**config.mk**
```make
export PLATFORM = asap7
export DESIGN_NAME = reaction_timer
export DESIGN_NICKNAME = d
export VERILOG_FILES = /design/src/rtl/reaction_timer.sv
export SDC_FILE = /design/constraint.sdc
export NUM_CORES = 1
export LEC_CHECK = 0
export BUFFER_PORTS_ARGS = -buffer_cell BUFx2_ASAP7_75t_R
export CAP_MARGIN = 20
export CORE_MARGIN = 1.5
export CORE_UTILIZATION = 60
export CORNER = BC
export DETAILED_ROUTE_END_ITERATION = 8
export GPL_TIMING_DRIVEN = 0
export PLACE_DENSITY = 0.78
export SLEW_MARGIN = 20
export SYNTH_ARGS = -nofsm -noshare
export SYNTH_HDL_FRONTEND = slang
export SYNTH_SLANG_ARGS = --single-unit
```
**constraint.sdc**
```tcl
# times in ps, capacitances in fF
create_clock -name clk -period 695 [get_ports clk]
set_input_delay 69.5 -clock clk [delete_from_list [all_inputs] [get_ports clk]]
set_output_delay 69.5 -clock clk [all_outputs]
set_load 2 [all_outputs]
```
**src/rtl/reaction_timer.sv**
```systemverilog
// Reaction-time measurement stage: random delay, lamp on, then count whole
// milliseconds until react; publishes a binary score plus three BCD digits.
module reaction_timer #(
    parameter int TICK_DIV       = 50000,
    parameter int WAIT_MIN_MS    = 1000,
    parameter int WAIT_RAND_BITS = 11,
    parameter int MAX_MS         = 999
) (
    input  logic        clk,
    input  logic        resetn,
    input  logic        start,
    input  logic        react,
    output logic        led,
    output logic        busy,
    output logic        done,
    output logic        false_start,
    output logic        timeout,
    output logic [11:0] score,
    output logic [3:0]  dig0,
    output logic [3:0]  dig1,
    output logic [3:0]  dig2
);

    localparam int PRE_W  = (TICK_DIV > 1) ? $clog2(TICK_DIV) : 1;
    localparam int WAIT_W = $clog2(WAIT_MIN_MS + (1 << WAIT_RAND_BITS) + 1);

    typedef enum logic [1:0] {
        S_IDLE  = 2'd0,
        S_WAIT  = 2'd1,
        S_ARMED = 2'd2
    } state_t;

    state_t state_reg, state_next;

    logic [1:0]        btn_meta_reg, btn_sync_reg, btn_prev_reg, btn_edge_reg;
    logic              start_edge, react_edge;
    logic [15:0]       lfsr_reg;
    logic [PRE_W-1:0]  pre_reg;
    logic              tick;
    logic [WAIT_W-1:0] wait_reg;
    logic [9:0]        ms_reg;
    logic [3:0]        bcd0_reg, bcd1_reg, bcd2_reg;
    logic              done_reg, false_start_reg, timeout_reg;
    logic [11:0]       score_reg;
    logic [3:0]        dig0_reg, dig1_reg, dig2_reg;
    logic              load_wait, arm_entry, pub_false, pub_valid, pub_timeout;

    // Bit 0 is start, bit 1 is react; the edge pulse is registered so it lands
    // on the third clock edge after the button rises.
    always_ff @(posedge clk or negedge resetn) begin
        if (!resetn) begin
            btn_meta_reg <= 2'b00;
            btn_sync_reg <= 2'b00;
            btn_prev_reg <= 2'b00;
            btn_edge_reg <= 2'b00;
        end else begin
            btn_meta_reg <= {react, start};
            btn_sync_reg <= btn_meta_reg;
            btn_prev_reg <= btn_sync_reg;
            btn_edge_reg <= btn_sync_reg & ~btn_prev_reg;
        end
    end

    assign start_edge = btn_edge_reg[0];
    assign react_edge = btn_edge_reg[1];

    always_ff @(posedge clk or negedge resetn) begin
        if (!resetn) begin
            lfsr_reg <= 16'hACE1;
        end else begin
            lfsr_reg <= {lfsr_reg[0] ^ lfsr_reg[2] ^ lfsr_reg[3] ^ lfsr_reg[5], lfsr_reg[15:1]};
        end
    end

    assign tick = (pre_reg == PRE_W'(TICK_DIV - 1));

    // Restarting the prescaler on phase entry makes the first tick land exactly
    // one full millisecond after the phase begins.
    always_ff @(posedge clk or negedge resetn) begin
        if (!resetn) begin
            pre_reg <= '0;
        end else if (load_wait || arm_entry || tick) begin
            pre_reg <= '0;
        end else begin
            pre_reg <= pre_reg + PRE_W'(1);
        end
    end

    always_ff @(posedge clk or negedge resetn) begin
        if (!resetn) begin
            state_reg <= S_IDLE;
        end else begin
            state_reg <= state_next;
        end
    end

    always_comb begin
        state_next = state_reg;
        case (state_reg)
            S_IDLE: begin
                if (start_edge) state_next = S_WAIT;
            end
            S_WAIT: begin
                if (react_edge)                                state_next = S_IDLE;
                else if (tick && (wait_reg <= WAIT_W'(1)))     state_next = S_ARMED;
            end
            S_ARMED: begin
                if (react_edge)                                state_next = S_IDLE;
                else if (tick && (ms_reg == 10'(MAX_MS)))      state_next = S_IDLE;
            end
            default: state_next = S_IDLE;
        endcase
    end

    // React is checked first in both busy states so it wins against a
    // coincident final-wait tick or timeout tick.
    always_comb begin
        led         = 1'b0;
        busy        = 1'b0;
        load_wait   = 1'b0;
        arm_entry   = 1'b0;
        pub_false   = 1'b0;
        pub_valid   = 1'b0;
        pub_timeout = 1'b0;
        case (state_reg)
            S_IDLE: begin
                load_wait = start_edge;
            end
            S_WAIT: begin
                busy = 1'b1;
                if (react_edge)                                pub_false = 1'b1;
                else if (tick && (wait_reg <= WAIT_W'(1)))     arm_entry = 1'b1;
            end
            S_ARMED: begin
                led  = 1'b1;
                busy = 1'b1;
                if (react_edge)                                pub_valid   = 1'b1;
                else if (tick && (ms_reg == 10'(MAX_MS)))      pub_timeout = 1'b1;
            end
            default: ;
        endcase
    end

    always_ff @(posedge clk or negedge resetn) begin
        if (!resetn) begin
            wait_reg <= '0;
        end else if (load_wait) begin
            wait_reg <= WAIT_W'(WAIT_MIN_MS) + WAIT_W'(lfsr_reg[WAIT_RAND_BITS-1:0]);
        end else if ((state_reg == S_WAIT) && tick && (wait_reg != '0)) begin
            wait_reg <= wait_reg - WAIT_W'(1);
        end
    end

    // Binary and BCD counts advance together so publishing needs no conversion.
    always_ff @(posedge clk or negedge resetn) begin
        if (!resetn) begin
            ms_reg   <= '0;
            bcd0_reg <= '0;
            bcd1_reg <= '0;
            bcd2_reg <= '0;
        end else if (arm_entry) begin
            ms_reg   <= '0;
            bcd0_reg <= '0;
            bcd1_reg <= '0;
            bcd2_reg <= '0;
        end else if ((state_reg == S_ARMED) && tick) begin
            ms_reg <= ms_reg + 10'd1;
            if (bcd0_reg == 4'd9) begin
                bcd0_reg <= 4'd0;
                if (bcd1_reg == 4'd9) begin
                    bcd1_reg <= 4'd0;
                    bcd2_reg <= (bcd2_reg == 4'd9) ? 4'd0 : bcd2_reg + 4'd1;
                end else begin
                    bcd1_reg <= bcd1_reg + 4'd1;
                end
            end else begin
                bcd0_reg <= bcd0_reg + 4'd1;
            end
        end
    end

    always_ff @(posedge clk or negedge resetn) begin
        if (!resetn) begin
            done_reg        <= 1'b0;
            false_start_reg <= 1'b0;
            timeout_reg     <= 1'b0;
            score_reg       <= 12'hFFF;
            dig0_reg        <= 4'd0;
            dig1_reg        <= 4'd0;
            dig2_reg        <= 4'd0;
        end else begin
            done_reg <= pub_false | pub_valid | pub_timeout;
            if (load_wait) begin
                false_start_reg <= 1'b0;
                timeout_reg     <= 1'b0;
            end else if (pub_false) begin
                false_start_reg <= 1'b1;
                score_reg       <= 12'hFFF;
                dig0_reg        <= 4'hF;
                dig1_reg        <= 4'hF;
                dig2_reg        <= 4'hF;
            end else if (pub_valid) begin
                score_reg <= {2'b00, ms_reg};
                dig0_reg  <= bcd0_reg;
                dig1_reg  <= bcd1_reg;
                dig2_reg  <= bcd2_reg;
            end else if (pub_timeout) begin
                timeout_reg <= 1'b1;
                score_reg   <= 12'hFFF;
                dig0_reg    <= 4'd9;
                dig1_reg    <= 4'd9;
                dig2_reg    <= 4'd9;
            end
        end
    end

    assign done        = done_reg;
    assign false_start = false_start_reg;
    assign timeout     = timeout_reg;
    assign score       = score_reg;
    assign dig0        = dig0_reg;
    assign dig1        = dig1_reg;
    assign dig2        = dig2_reg;

endmodule

```
**asap7_excerpts/config.mk**
```make
# Some lines of asap7/config.mk
# A value set with ?= is a default, which the design's own settings replace.
export DONT_USE_CELLS          = *x1p*_ASAP7* *xp*_ASAP7*
export DONT_USE_CELLS          += SDF* ICG*
export IO_PLACER_H             ?= M4
export IO_PLACER_V             ?= M5
export MIN_ROUTING_LAYER       ?= M2
export MIN_CLK_ROUTING_LAYER   ?= M4
export MAX_ROUTING_LAYER       ?= M7
```
**asap7_excerpts/tech.lef**
```lef
# Some lines of asap7/lef/asap7_tech_1x_201209.lef
LAYER M1
  TYPE ROUTING ;
  DIRECTION VERTICAL ;
  PITCH 0.036 ;
  WIDTH 0.018 ;
END M1
LAYER M2
  TYPE ROUTING ;
  DIRECTION HORIZONTAL ;
  WIDTH 0.018 ;
  PITCH 0.045 0.036 ;
END M2
LAYER M3
  TYPE ROUTING ;
  DIRECTION VERTICAL ;
  PITCH 0.036 ;
  WIDTH 0.018 ;
END M3
LAYER M4
  TYPE ROUTING ;
  DIRECTION HORIZONTAL ;
  PITCH 0.048 ;
  WIDTH 0.024 ;
END M4
LAYER M5
  TYPE ROUTING ;
  DIRECTION VERTICAL ;
  PITCH 0.048 ;
  WIDTH 0.024 ;
END M5
LAYER M6
  TYPE ROUTING ;
  DIRECTION HORIZONTAL ;
  PITCH 0.064 ;
  WIDTH 0.032 ;
END M6
LAYER M7
  TYPE ROUTING ;
  DIRECTION VERTICAL ;
  PITCH 0.064 ;
  WIDTH 0.032 ;
  TYPE ROUTING ;
  DIRECTION VERTICAL ;
END M7
# Some lines of asap7/lef/asap7sc7p5t_28_R_1x_220121a.lef
SITE asap7sc7p5t
  CLASS CORE ;
  SIZE 0.054 BY 0.270 ;
END asap7sc7p5t
```
**asap7_excerpts/setRC.tcl**
```tcl
# Some lines of asap7/setRC.tcl
# kohm/um and fF/um, for estimates until the routed wires are extracted.
set_layer_rc -layer M2 -resistance 4.62311E-02 -capacitance 1.84542E-01
set_layer_rc -layer M3 -resistance 3.63251E-02 -capacitance 1.53955E-01
set_layer_rc -layer M4 -resistance 2.03083E-02 -capacitance 1.89434E-01
set_layer_rc -layer M5 -resistance 1.93005E-02 -capacitance 1.71593E-01
set_layer_rc -layer M6 -resistance 1.18619E-02 -capacitance 1.76146E-01
set_layer_rc -layer M7 -resistance 1.25311E-02 -capacitance 1.47030E-01
set_wire_rc -signal -resistance 3.23151E-02 -capacitance 1.73323E-01
set_wire_rc -clock -resistance 5.13971E-02 -capacitance 1.44549E-01
```
**asap7_excerpts/cells.lib**
```liberty
/* Parts of the Liberty data used for synthesis and timing (excerpt, values as in the source). It
   holds, for a selection of cell families, the type with the most instances after synthesis (run
   1). Some cells of the worst setup path after layout (run 1) are included. Delay tables are given
   for some arcs of that path, cut to the rows and columns near its slews and loads. Units and
   nominal conditions, the same in each file, are given once. Other cells, attributes and tables are
   omitted. */
/* asap7/lib/NLDM/asap7sc7p5t_INVBUF_RVT_FF_nldm_220122.lib.gz */
library (asap7sc7p5t_INVBUF_RVT_FF_nldm_211120) {
  delay_model : table_lookup;
  capacitive_load_unit (1,ff);
  leakage_power_unit : "1pW";
  time_unit : "1ps";
  voltage_unit : "1V";
  input_threshold_pct_fall : 50;
  input_threshold_pct_rise : 50;
  nom_temperature : 0;
  nom_voltage : 0.77;
  output_threshold_pct_fall : 50;
  output_threshold_pct_rise : 50;
  slew_lower_threshold_pct_fall : 10;
  slew_lower_threshold_pct_rise : 10;
  slew_upper_threshold_pct_fall : 90;
  slew_upper_threshold_pct_rise : 90;
  operating_conditions (PVT_0P77V_0C) {
    process : 1;
    temperature : 0;
    voltage : 0.77;
  }
  lu_table_template (delay_template_7x7_x1) {
    variable_1 : input_net_transition;
    variable_2 : total_output_net_capacitance;
  }
  cell (BUFx2_ASAP7_75t_R) {
    area : 0.0729;
    pin (Y) {
      direction : output;
      function : "A";
      timing () {
        related_pin : "A";
        timing_sense : positive_unate;
        timing_type : combinational;
        cell_fall (delay_template_7x7_x1) {
          index_1 ("20, 40");
          index_2 ("2.88, 5.76, 11.52");
          values ( \
            "20.3794, 24.1683, 31.066", \
            "25.2633, 29.1814, 36.1697" \
          );
        }
      }
    }
    pin (A) {
      direction : input;
      capacitance : 0.577042;
    }
  }
  cell (INVx1_ASAP7_75t_R) {
    area : 0.04374;
    leakage_power () {
      value : 32.6162;
    }
    pin (Y) {
      direction : output;
      function : "!A";
    }
    pin (A) {
      direction : input;
      capacitance : 0.683716;
    }
  }
}
/* asap7/lib/NLDM/asap7sc7p5t_OA_RVT_FF_nldm_211120.lib.gz */
library (asap7sc7p5t_OA_RVT_FF_nldm_211120) {
  lu_table_template (delay_template_7x7_x1) {
    variable_1 : input_net_transition;
    variable_2 : total_output_net_capacitance;
  }
  cell (OA21x2_ASAP7_75t_R) {
    area : 0.10206;
    pin (Y) {
      direction : output;
      function : "(A1 * B) + (A2 * B)";
      timing () {
        related_pin : "A2";
        timing_sense : positive_unate;
        timing_type : combinational;
        cell_rise (delay_template_7x7_x1) {
          index_1 ("5, 10");
          index_2 ("1.44, 2.88");
          values ( \
            "15.2143, 17.7537", \
            "16.5926, 19.1316" \
          );
        }
      }
    }
    pin (A1) {
      direction : input;
      capacitance : 0.618357;
    }
    pin (A2) {
      direction : input;
      capacitance : 0.64849;
    }
    pin (B) {
      direction : input;
      capacitance : 0.636321;
    }
  }
}
/* asap7/lib/NLDM/asap7sc7p5t_SIMPLE_RVT_FF_nldm_211120.lib.gz */
library (asap7sc7p5t_SIMPLE_RVT_FF_nldm_250407) {
  lu_table_template (delay_template_7x7) {
    variable_1 : input_net_transition;
    variable_2 : total_output_net_capacitance;
  }
  cell (AND3x1_ASAP7_75t_R) {
    area : 0.08748;
    cell_leakage_power : 64.4823;
    leakage_power () {
      value : 64.4823;
    }
    pin (Y) {
      direction : output;
      function : "(A * B * C)";
    }
    pin (A) {
      direction : input;
      capacitance : 0.653322;
    }
    pin (B) {
      direction : input;
      capacitance : 0.612447;
    }
    pin (C) {
      direction : input;
      capacitance : 0.645417;
    }
  }
  cell (NAND2x1_ASAP7_75t_R) {
    area : 0.08748;
    pin (Y) {
      direction : output;
      function : "(!A) + (!B)";
      timing () {
        related_pin : "B";
        timing_sense : negative_unate;
        timing_type : combinational;
        cell_rise (delay_template_7x7) {
          index_1 ("10, 20, 40");
          index_2 ("2.88, 5.76");
          values ( \
            "13.8902, 21.6295", \
            "17.2648, 25.0184", \
            "22.7989, 31.8865" \
          );
        }
      }
    }
    pin (A) {
      direction : input;
      capacitance : 1.07898;
    }
    pin (B) {
      direction : input;
      capacitance : 1.08055;
    }
  }
  cell (OR3x1_ASAP7_75t_R) {
    area : 0.08748;
    cell_leakage_power : 72.8067;
    leakage_power () {
      value : 72.8067;
    }
    pin (Y) {
      direction : output;
      function : "(A) + (B) + (C)";
    }
    pin (A) {
      direction : input;
      capacitance : 0.653695;
    }
    pin (B) {
      direction : input;
      capacitance : 0.613187;
    }
    pin (C) {
      direction : input;
      capacitance : 0.646268;
    }
  }
  cell (OR4x1_ASAP7_75t_R) {
    area : 0.10206;
    pin (Y) {
      direction : output;
      function : "(A) + (B) + (C) + (D)";
      timing () {
        related_pin : "D";
        timing_sense : positive_unate;
        timing_type : combinational;
        cell_fall (delay_template_7x7) {
          index_1 ("20, 40, 80");
          index_2 ("2.88, 5.76");
          values ( \
            "35.3639, 43.2724", \
            "37.8695, 45.8455", \
            "41.473, 49.6212" \
          );
        }
      }
    }
    pin (A) {
      direction : input;
      capacitance : 0.65693;
    }
    pin (B) {
      direction : input;
      capacitance : 0.613645;
    }
    pin (C) {
      direction : input;
      capacitance : 0.612334;
    }
    pin (D) {
      direction : input;
      capacitance : 0.630443;
    }
  }
}
/* asap7/lib/NLDM/asap7sc7p5t_SEQ_RVT_FF_nldm_220123.lib */
library (asap7sc7p5t_SEQ_RVT_FF_nldm_220123) {
  lu_table_template (delay_template_7x7) {
    variable_1 : input_net_transition;
    variable_2 : total_output_net_capacitance;
  }
  cell (DFFASRHQNx1_ASAP7_75t_R) {
    area : 0.37908;
    leakage_power () {
      value : 190.671;
    }
    pin (QN) {
      direction : output;
      function : "IQN";
      timing () {
        related_pin : "CLK";
        timing_sense : non_unate;
        timing_type : rising_edge;
        cell_fall (delay_template_7x7) {
          index_1 ("20, 40, 80");
          index_2 ("2.88, 5.76");
          values ( \
            "51.0991, 60.73", \
            "55.2367, 64.8754", \
            "60.7485, 70.3828" \
          );
        }
      }
    }
    pin (CLK) {
      direction : input;
      capacitance : 0.503152;
    }
    pin (D) {
      direction : input;
      capacitance : 0.623429;
    }
    pin (RESETN) {
      direction : input;
      capacitance : 0.802909;
    }
    pin (SETN) {
      direction : input;
      capacitance : 1.16446;
    }
    ff (IQN,IQNN) {
      clear : "!SETN";
      clocked_on : "CLK";
      next_state : "!D";
      preset : "!RESETN";
    }
  }
}
```
# The excerpt's cells in the synthesized netlist (run 1)
# cell count total_area_um2
set synth_cell_usage {}
lappend synth_cell_usage {DFFASRHQNx1 102 38.666}
lappend synth_cell_usage {INVx1 82 3.587}
lappend synth_cell_usage {AND3x1 35 3.062}
lappend synth_cell_usage {OR3x1 30 2.624}
lappend synth_cell_usage {NAND2x1 26 2.274}
lappend synth_cell_usage {OA21x2 17 1.735}
lappend synth_cell_usage {BUFx2 14 1.021}
lappend synth_cell_usage {OR4x1 12 1.225}
lappend synth_cell_usage {{types not in the excerpt (23)} 150 17.744}
lappend synth_cell_usage {{all cells} 468 71.938}

# Cell delays on the worst setup path of the routed design (run 1)
# Loads are pin plus wire capacitance. Wire resistance can move a delay away from a plain table lookup.
dict set report layout_launch {
  path_type {flip-flop to flip-flop}
  launch_clock_arrival_ps 47.4
}
# cell arc edges input_wire_delay_ps input_transition_ps load_fF cell_delay_ps out_arrival_ps
set layout_arcs {}
lappend layout_arcs {DFFASRHQNx1 {CLK -> QN} {rise -> fall} 0.0 20.6 5.50 59.6 107.0}
lappend layout_arcs {OR4x1 {D -> Y} {fall -> fall} 0.7 41.0 3.45 39.4 147.2}
lappend layout_arcs {OR3x1 {A -> Y} {fall -> fall} 0.2 24.7 5.17 35.4 182.8}
lappend layout_arcs {OR5x1 {A -> Y} {fall -> fall} 1.0 31.9 4.67 44.6 228.4}
lappend layout_arcs {BUFx2 {A -> Y} {fall -> fall} 0.7 33.6 8.99 31.1 260.2}
lappend layout_arcs {NAND2x1 {B -> Y} {fall -> rise} 0.5 27.2 3.99 22.1 282.8}
lappend layout_arcs {AND3x1 {C -> Y} {rise -> rise} 0.4 31.8 0.74 20.1 303.2}
lappend layout_arcs {OA21x2 {A2 -> Y} {rise -> rise} 0.1 9.4 0.86 15.4 318.7}
dict set report layout_path_end {
  t_arrival_ps 318.8
  required_ps 731.3
  setup_slack_ps 412.5
}

==> results of run 1 <==
==> logic make-up after synthesis <==
logic type / synth area share
other: 0.0006080
xor gates and xnor gates: 0.05574
buffers and inverters: 0.07296
AOI/OAI and AO/OA: 0.1323
and+or+nand+nor: 0.2009
DFF: 0.5375
==> through the flow <==
stage                      power, W  hold WS (ps)  worst slack, ps  cells
after floorplan           0.0002298         30.83            439.3    569
after global placement    0.0002416         30.92            418.9    681
after detailed placement  0.0002443         31.38            417.9    683
after CTS                 0.0003526         16.06            414.2    699
after global routing      0.0003628         14.24            405.9    699
final                     0.0003518         16.53            412.5    699
==> worst reg2reg max path, stage by stage (launching register included) <==
cell and delay, ps:
DFFASRHQNx1 60, OR4x1 40, OR3x1 36, OR5x1 46, BUFx2 32, NAND2x1 23
AND3x1 20, OA21x2 15
==> final cells by class <==
| cell class | count | area [µm²] | area share |
|---|---|---|---|
| clock buffers | 13 | 1.210 | 0.01456 |
| multi-input cells | 265 | 27.98 | 0.3365 |
| well taps | 80 | 2.333 | 0.02806 |
| inverters | 82 | 3.587 | 0.04314 |
| repair buffers | 34 | 2.989 | 0.03595 |
| flip-flops and latches | 102 | 38.67 | 0.4651 |
| tie cells | 102 | 4.461 | 0.05367 |
| plain buffers | 18 | 1.662 | 0.01999 |
| clock inverters | 3 | 0.2479 | 0.002981 |
==> cells in the mapped netlist, types with 3 or more instances <==
master / n
DFFASRHQNx1: 102
INVx1: 82
AND3x1: 35
OR3x1: 30
NAND2x1: 26
AND2x2: 23
AO21x1: 21
OA21x2: 17
AOI22x1: 16
XNOR2x2: 16
BUFx2: 14
OAI21x1: 13
OR4x1: 12
NOR2x1: 11
XOR2x2: 9
AND4x1: 7
AO221x1: 6
OR5x1: 6
OR2x2: 5
AOI21x1: 3
==> worst paths after layout <==
kind                               from         endpoint  slack, ps  cells after the start
hold reg to reg            lfsr_reg[11]     lfsr_reg[10]         29                      1
setup reg to reg             pre_reg[0]      bcd0_reg[1]        413                      7
min in group asynchronous        resetn      bcd2_reg[2]         24                      1
max in group asynchronous        resetn     lfsr_reg[11]        564                      3
setup / recovery             pre_reg[0]      bcd0_reg[1]        413                      7
hold / removal                    react  btn_meta_reg[1]         17                      1
==> power groups by stage <==
| stage | clock network (W) | registers, W | logic [W] |
|---|---|---|---|
| 2_1_floorplan | 0 | 0.000183 | 0.0000467 |
| 3_3_place_gp | 0 | 0.000185 | 0.0000568 |
| 3_5_place_dp | 0 | 0.000185 | 0.0000597 |
| 4_1_cts | 0.000113 | 0.000180 | 0.0000596 |
| 5_1_grt | 0.000119 | 0.000181 | 0.0000630 |
| 6_report | 0.000112 | 0.000180 | 0.0000600 |
==> routing by layer <==
metal	vias up	part of all wire
M6	0	0
M1	1740	-
M3	237	0.54
M5	0	0.026
M7	-	0
M2	2551	0.37
M4	38	0.064
==> impl_metrics.py, run 1 <==
metrics = {
    "finish": {
        "mostFrequentLayoutCells": "DFFASRHQNx1 (102), TIEHIx1 (102), INVx1 (82)",
        "drive_above_1_share": 0.2278,
        "stdcell_area_um2": 83.14,
        "antenna_cells": 0,
        "final_util": 0.7057,
        "syn2layout_area_growth_pct": 15.57,
        "fillerInstances": 595,
        "nets": 618,
    },
    "clocking": {
        "clock_sinks": 102,
        "cts_tree": "built",
        "numCtsBuffers": 9,
        "clock_latency_ps": 49,
        "cts-hold-fix-buffers": 0,
        "cts.clk_slew.worst_paths_ps": 22,
        "post-cts-setup-buffers": 0,
        "cts-htree-levels": 3,
        "cts_buffer_depth": 2,
        "ctsResizeCount": 0,
        "cts_root_buf": "BUFx4",
    },
    "global_routing": {
        "m4_usage": 0.01335,
        "grt_overflow_total": 0,
        "global_route.usage.m2": 0.1587,
        "groute.usage.overall": 0.07276,
        "grt_pass1_wl_mm": 1.916,
        "grt_start_max_net_pins": 36,
        "grt_pass1_vias": 4259,
        "grt_util_m3": 0.1594,
        "top_usage_layer": "M3",
    },
    "power_and_ir_drop": {
        "p_leak_nw": 42.21,
        "p_clk_frac": 0.317,
        "p_seq_frac": 0.512,
        "powerDensity_mw_per_mm2": 4231,
        "switchingPower_w": 0.0001183,
        "power_frac_comb": 0.170,
        "cell_internal_pwr_w": 0.0002334,
        "swShare": 0.3363,
        "vdd_drop_max_uv": 2360,
    },
    "detailed_routing": {
        "postRouteAntennaNets": 0,
        "wl_mm": 1.133,
        "dr_wl_m4_um": 72,
        "wl_m3_um": 614,
        "m2_length_um": 416,
        "first_pass_iters": 4,
        "drc_errors": 0,
        "routed-via-count": 4566,
        "routedWlPerCell_um": 1.621,
        "drtIter0Drc": 89,
        "vias_per_cell": 6.532,
    },
    "outcome": {
        "status": "finished, final reports clean",
    },
    "min_path": {
        "hp-class": "primary input to flop",
    },
    "timing": {
        "slew_violations": 0,
        "rsz0062_at_grt": "false",
        "worst_pin_slew_ps": 95.37,
        "fin_skew_ps": 4.190,
        "finalCriticalPeriod_ps": 282.5,
        "slew_headroom": 0.7020,
        "totalNegativeSetupSlack_ps": 0,
        "setup_violations": 0,
        "period_share": 0.4064,
        "hold_violations": 0,
        "fmaxAchievable_ghz": 3.540,
    },
    "setup_path": {
        "critPathRequiredTime_ps": 731,
        "path_delay_family": "simple AND/OR/NAND/NOR gates",
        "critical-path-max-stage-delay_ps": 60,
        "cp_slowest_cell": "DFFASRHQNx1",
        "critical_path_buf_inv_count": 1,
        "path_max_fanout": 10,
        "crit_type": "flop to flop",
        "path_cells": "OR4x1 -> OR3x1 -> OR5x1 -> BUFx2 -> NAND2x1 -> AND3x1 -> OA21x2",
        "critPathLaunchType": "flop",
        "critPathCaptureType": "flop",
        "critical_path_arrival_ps": 319,
    },
    "synth": {
        "synth.area.top_cells": "DFFASRHQNx1 (54%), INVx1 (5.0%), AND3x1 (4.3%)",
        "async_reset_ff_frac": 1.000,
        "synth_seq_area_share": 0.5375,
        "synth_seq_cells": 102,
        "yosysTopAreaCellShare": 0.5375,
        "synth_area_um2": 71.94,
        "synth_top_cell_by_area": "DFFASRHQNx1",
        "synth_area_per_cell_um2": 0.1537,
        "synth_ff_type": "DFFASRHQNx1",
        "ys_warn_count": 1,
        "yosys.cell_types.count": 31,
        "netlist_instances": 468,
    },
    "flow_run": {
        "max_cap_viol_count": 0,
    },
    "placed_design": {
        "gp_congestion": 0.5316,
        "dpl_cell_area_um2": 81.68,
        "numPortBuffers": 32,
        "hpwlAfterDp_um": 864.2,
    },
    "floorplan": {
        "core_area_um2": 117.8,
        "die_x_um": 13.95,
        "start_util": 0.6106,
        "die_h_um": 13.95,
        "num_io_pins": 33,
        "dieArea_um2": 194.6,
        "placementRows": 40,
    },
}
(Power assumes the default switching activity.)
==> run 2: changes to the inputs <==
Settings changed: CORE_UTILIZATION 60 to 55, PLACE_DENSITY 0.78 to 0.75.
Clock period 695 ps to 240 ps, I/O delays scaled along.
==> run 2 against run 1 <==
The flow now finishes with violations (setup timing); sequential cell count did not move; combinational power grew to 3.5 times the previous value; wire length up 6.7%; die area rose by 7.1%; total power rose to 3.1 times the previous value; design area up 4.6%; via count increased by 2.8%; hold slack worse by 12 ps; clock-buffer cell count fell by 1; register-to-register slack got worse by 410 ps; maximum frequency up 17%; cell count grew 5.2%; largest cell class unchanged.
==> impl_metrics.py, run 2 (synthesis gave the netlist of run 1 again) <==
metrics = {
    "outcome": {
        "status": "finished with violations",
        "violations": "setup timing",
    },
    "setup_path": {
        "r2r-start": "pre_reg[0]",
        "critical_path_arrival_ps": 278,
        "critPathCaptureType": "flop",
        "rrSetupSlack_ps": -2,
        "reg2regPathDepth": 7,
        "crit_type": "flop to flop",
        "rr_endpoint": "wait_reg[9]",
        "critPathLaunchType": "flop",
        "path_max_fanout": 6,
        "critPathRequiredTime_ps": 276,
    },
    "floorplan": {
        "core_area_um2": 126.1,
        "die_x_um": 14.44,
        "start_util": 0.5703,
        "dieArea_um2": 208.4,
        "num_io_pins": 33,
        "placementRows": 41,
        "die_h_um": 14.44,
    },
    "power_and_ir_drop": {
        "cell_internal_pwr_w": 0.0007515,
        "p_leak_nw": 47.53,
        "total_power_w": 0.001106,
        "swShare": 0.3204,
        "powerDensity_mw_per_mm2": 12720,
        "switchingPower_w": 0.0003544,
        "power_frac_comb": 0.188,
        "p_clk_frac": 0.349,
        "p_seq_frac": 0.463,
        "vdd_drop_max_uv": 4835,
    },
    "finish": {
        "fillerInstances": 632,
        "antenna_cells": 0,
        "nets": 653,
        "drive_above_1_share": 0.2787,
        "mostFrequentLayoutCells": "DFFASRHQNx1 (102), TIEHIx1 (102), INVx1 (81)",
        "stdcell_area_um2": 86.97,
        "syn2layout_area_growth_pct": 20.90,
        "final_util": 0.6895,
    },
    "timing": {
        "hold_violations": 0,
        "worst_pin_slew_ps": 70.28,
        "worst_slack_ps": -1.971,
        "slew_headroom": 0.7804,
        "finalCriticalPeriod_ps": 242.0,
        "setup_violations": 2,
        "period_share": 1.008,
        "fin_skew_ps": 4.825,
        "rsz0062_at_grt": "true",
        "fmaxAchievable_ghz": 4.133,
        "slew_violations": 0,
    },
    "global_routing": {
        "grt_pass1_vias": 4373,
        "grt_pass1_wl_mm": 2.044,
        "groute.usage.overall": 0.07325,
        "grt_overflow_total": 0,
        "grt_start_max_net_pins": 48,
    },
    "clocking": {
        "cts_buffer_depth": 2,
        "numCtsBuffers": 9,
        "cts_root_buf": "BUFx4",
        "clock_latency_ps": 51,
        "cts-htree-levels": 3,
        "cts.clk_slew.worst_paths_ps": 22,
        "cts_tree": "built",
        "clock_sinks": 102,
    },
    "detailed_routing": {
        "first_pass_iters": 4,
        "drc_errors": 0,
        "postRouteAntennaNets": 0,
        "routedWlPerCell_um": 1.645,
        "wl_mm": 1.209,
        "drtIter0Drc": 77,
        "routed-via-count": 4695,
        "vias_per_cell": 6.388,
    },
    "flow_run": {
        "max_cap_viol_count": 0,
    },
    "placed_design": {
        "dpl_cell_area_um2": 82.00,
        "gp_congestion": 0.5288,
        "hpwlAfterDp_um": 883.9,
        "numPortBuffers": 32,
    },
    "min_path": {
        "hp-class": "primary input to asynchronous set/reset pin",
    },
}
run 2: worst max path at each step:
stage                from           to  slack [ps]  cells after the start
2_1_floorplan  pre_reg[0]    ms_reg[5]         -15                      7
3_3_place_gp   pre_reg[0]     score[8]         -33                      8
3_5_place_dp   pre_reg[0]     score[8]         -33                      8
4_1_cts        pre_reg[2]  pre_reg[15]         0.1                      6
5_1_grt        pre_reg[1]  bcd0_reg[1]          -5                      7
6_report       pre_reg[0]  wait_reg[9]          -2                      7
run 2: power by group through the flow:
| stage | clock network, W | registers [W] | logic (W) |
|---|---|---|---|
| after floorplan | 0 | 0.000530 | 0.000136 |
| after global placement | 0 | 0.000535 | 0.000165 |
| after detailed placement | 0 | 0.000535 | 0.000172 |
| after CTS | 0.000390 | 0.000512 | 0.000208 |
| after global routing | 0.000408 | 0.000514 | 0.000218 |
| final | 0.000386 | 0.000512 | 0.000208 |
run 2: cell type report:
type                    instances  area (µm²)  area share
flip-flops and latches        102       38.67      0.4446
multi-input cells             265       28.20      0.3242
repair buffers                 71       6.226     0.07158
tie cells                     102       4.461     0.05130
inverters                      82       3.616     0.04158
well taps                      82       2.391     0.02749
clock buffers                  12       1.560     0.01794
plain buffers                  16       1.560     0.01794
clock inverters                 3      0.2916    0.003353
run 2: stage by stage:
step | cells | TNS, ps | hold slack (ps) | setup WS (ps)
finish | 735 | -3.440 | 4.297 | -1.971
global route | 735 | -38.14 | 3.071 | -4.743
floorplan | 569 | -232.9 | -1.792 | -14.78
detailed placement | 685 | -816.5 | 25.25 | -33.29
CTS | 733 | 0 | 2.927 | 0.1362
global placement | 683 | -808.4 | 25.11 | -32.90
run 2: routing by layer:
metal / wire length [µm] / GRT usage / share of wire / vias to the layer above
M3: 673 / 0.1620 / 0.56 / 208
M5: 20 / 0.01441 / 0.017 / 0
M6: 0 / 0 / 0 / 0
M2: 434 / 0.1566 / 0.36 / 2656
M1: - / - / - / 1809
M7: 0 / 0 / 0 / -
M4: 80 / 0.02385 / 0.066 / 22
run 2: critical path: stages (launching register included):
cell	delay (ps)
DFFASRHQNx1	50
OR4x1	31
OR3x2	30
OR5x1	37
BUFx6f	17
OR4x1	24
XOR2x2	24
AO21x1	13
run 2: repair_timing:
action                     CTS  global route
setup endpoints to repair   49            31
pin swaps                   11             7
hold endpoints to repair    24             0
resized for setup            2             5
hold buffers                10             0
setup buffers               23             4
==> run 3: changes to the inputs <==
Settings changed: CORE_UTILIZATION 55 to 60, PLACE_DENSITY 0.75 to 0.78.
Clock period 240 ps to 250 ps, I/O delays scaled along.
==> run 3 against run 2 <==
The flow now finishes without violations; via count down 0.23%; register-to-register slack better by 7 ps; utilization up 4.0 points; first-iteration DRC count up 45%; hold slack better by 3.6 ps; maximum frequency down 1.3%; critical path type unchanged; largest power group unchanged.
==> impl_metrics.py, run 3 (synthesis gave the netlist of run 1 again) <==
metrics = {
    "detailed_routing": {
        "routed-via-count": 4684,
        "vias_per_cell": 6.452,
        "routedWlPerCell_um": 1.628,
        "postRouteAntennaNets": 0,
        "drtIter0Drc": 112,
        "dr_wl_m4_um": 96,
        "m2_length_um": 417,
        "drc_errors": 0,
        "wl_mm": 1.182,
        "wl_m3_um": 637,
        "first_pass_iters": 4,
    },
    "timing": {
        "totalNegativeSetupSlack_ps": 0,
        "slew_headroom": 0.7781,
        "slew_violations": 0,
        "period_share": 0.9806,
        "fin_skew_ps": 3.946,
        "setup_violations": 0,
        "worst_pin_slew_ps": 71.01,
        "rsz0062_at_grt": "false",
        "finalCriticalPeriod_ps": 245.2,
        "hold_violations": 0,
        "fmaxAchievable_ghz": 4.079,
    },
    "flow_run": {
        "max_cap_viol_count": 0,
    },
    "finish": {
        "final_util": 0.7293,
        "layoutNonFillerInstCount": 726,
        "antenna_cells": 0,
        "fillerInstances": 617,
        "nets": 647,
        "mostFrequentLayoutCells": "DFFASRHQNx1 (102), TIEHIx1 (102), INVx1 (81)",
        "drive_above_1_share": 0.2663,
        "stdcell_area_um2": 85.92,
        "syn2layout_area_growth_pct": 19.44,
    },
    "setup_path": {
        "critPathRequiredTime_ps": 285,
        "crit_top_cell": "OR4x1",
        "critical_path_buf_inv_count": 2,
        "path_cells": "OR4x1 -> OR3x2 -> OR4x1 -> AO211x2 -> OA21x2 -> BUFx6f -> BUFx12f -> AOI22x1",
        "path_max_fanout": 10,
        "critical-path-max-stage-delay_ps": 49,
        "critical_path_arrival_ps": 280,
        "crit_type": "flop to flop",
        "path_delay_family": "simple AND/OR/NAND/NOR gates",
        "critPathLaunchType": "flop",
        "critPathCaptureType": "flop",
        "cp_slowest_cell": "DFFASRHQNx1",
    },
    "placed_design": {
        "dpl_cell_area_um2": 81.85,
        "placed_cells": 683,
        "numPortBuffers": 32,
        "gp_congestion": 0.5439,
        "hpwlAfterDp_um": 865.1,
    },
    "floorplan": {
        "die_x_um": 13.95,
        "core_area_um2": 117.8,
        "num_io_pins": 33,
        "dieArea_um2": 194.6,
        "die_h_um": 13.95,
        "placementRows": 40,
        "start_util": 0.6106,
    },
    "clocking": {
        "cts-htree-levels": 3,
        "cts.clk_slew.worst_paths_ps": 21,
        "clock_latency_ps": 49,
        "numCtsBuffers": 9,
        "cts_tree": "built",
        "cts_root_buf": "BUFx4",
        "cts_buffer_depth": 2,
        "clock_sinks": 102,
    },
    "power_and_ir_drop": {
        "powerDensity_mw_per_mm2": 11910,
        "vdd_drop_max_uv": 6123,
        "p_leak_nw": 46.16,
        "total_power_w": 0.001023,
    },
    "global_routing": {
        "grt_util_m3": 0.1663,
        "top_usage_layer": "M2",
        "grt_pass1_vias": 4448,
        "grt_start_max_net_pins": 45,
        "global_route.usage.m2": 0.1670,
        "m4_usage": 0.02043,
        "groute.usage.overall": 0.07693,
        "grt_pass1_wl_mm": 2.013,
        "grt_overflow_total": 0,
    },
    "outcome": {
        "status": "finished, final reports clean",
    },
    "min_path": {
        "hp-class": "primary input to asynchronous set/reset pin",
    },
}
-- run 3: what timing repair did --
item,CTS,global route
gates cloned,0,0
setup buffers,19,1
endpoints found under the hold margin,21,0
endpoints found under the setup margin,38,12
hold buffers,9,0
gates resized for setup,3,0
pin swaps,8,1
-- run 3: worst reg2reg max path, stage delays in order, from the launching register on --
cell and delay [ps]:
DFFASRHQNx1 49, OR4x1 32, OR3x2 32, OR4x1 39, AO211x2 21, OA21x2 14
BUFx6f 15, BUFx12f 15, AOI22x1 16
-- run 3: area by class of cell --
type                       instances  area [µm²]  area share
sequential                       102       38.67      0.4500
tap                               80       2.333     0.02715
multi-input combinational        265       28.07      0.3267
timing repair buffer              63       5.453     0.06347
inverter                          82       3.601     0.04191
clock buffer                      11       1.327     0.01544
buffer                            18       1.779     0.02070
clock inverter                     3      0.2333    0.002715
tie                              102       4.461     0.05193
-- run 3: path summary, 6_finish.rpt --
| kind | to | depth (start not counted) | from | slack [ps] |
|---|---|---|---|---|
| setup reg to reg | score[6] | 8 | pre_reg[3] | 5 |
| max in group asynchronous | score[9] | 4 | resetn | 186 |
| setup / recovery | score[6] | 8 | pre_reg[3] | 5 |
| hold / removal | bcd2_reg[3] | 4 | resetn | 8 |
| min in group clk | btn_meta_reg[1] | 4 | react | 8 |
| hold reg to reg | lfsr_reg[13] | 1 | lfsr_reg[14] | 30 |
-- run 3: per-stage QoR --
| stage | setup slack (ps) | hold WS (ps) |
|---|---|---|
| floorplan | -4.944 | -0.7917 |
| finish | 4.845 | 7.915 |
| CTS | 1.491 | 7.168 |
| global route | 0.6736 | 6.407 |
| global placement | -24.18 | 26.11 |
| detailed placement | -24.52 | 26.13 |
-- run 3: report_power, final --
part	total (W)	switching (W)	internal, W
logic	0.000196	0.000104	0.0000917
registers	0.000493	0.0000313	0.000461
clock network	0.000334	0.000196	0.000138
-- run 3: metal layers --
metal	up-vias	part of all wire
M5	0	0.025
M4	34	0.081
M2	2593	0.35
M7	-	0
M1	1796	-
M3	261	0.54
M6	0	0
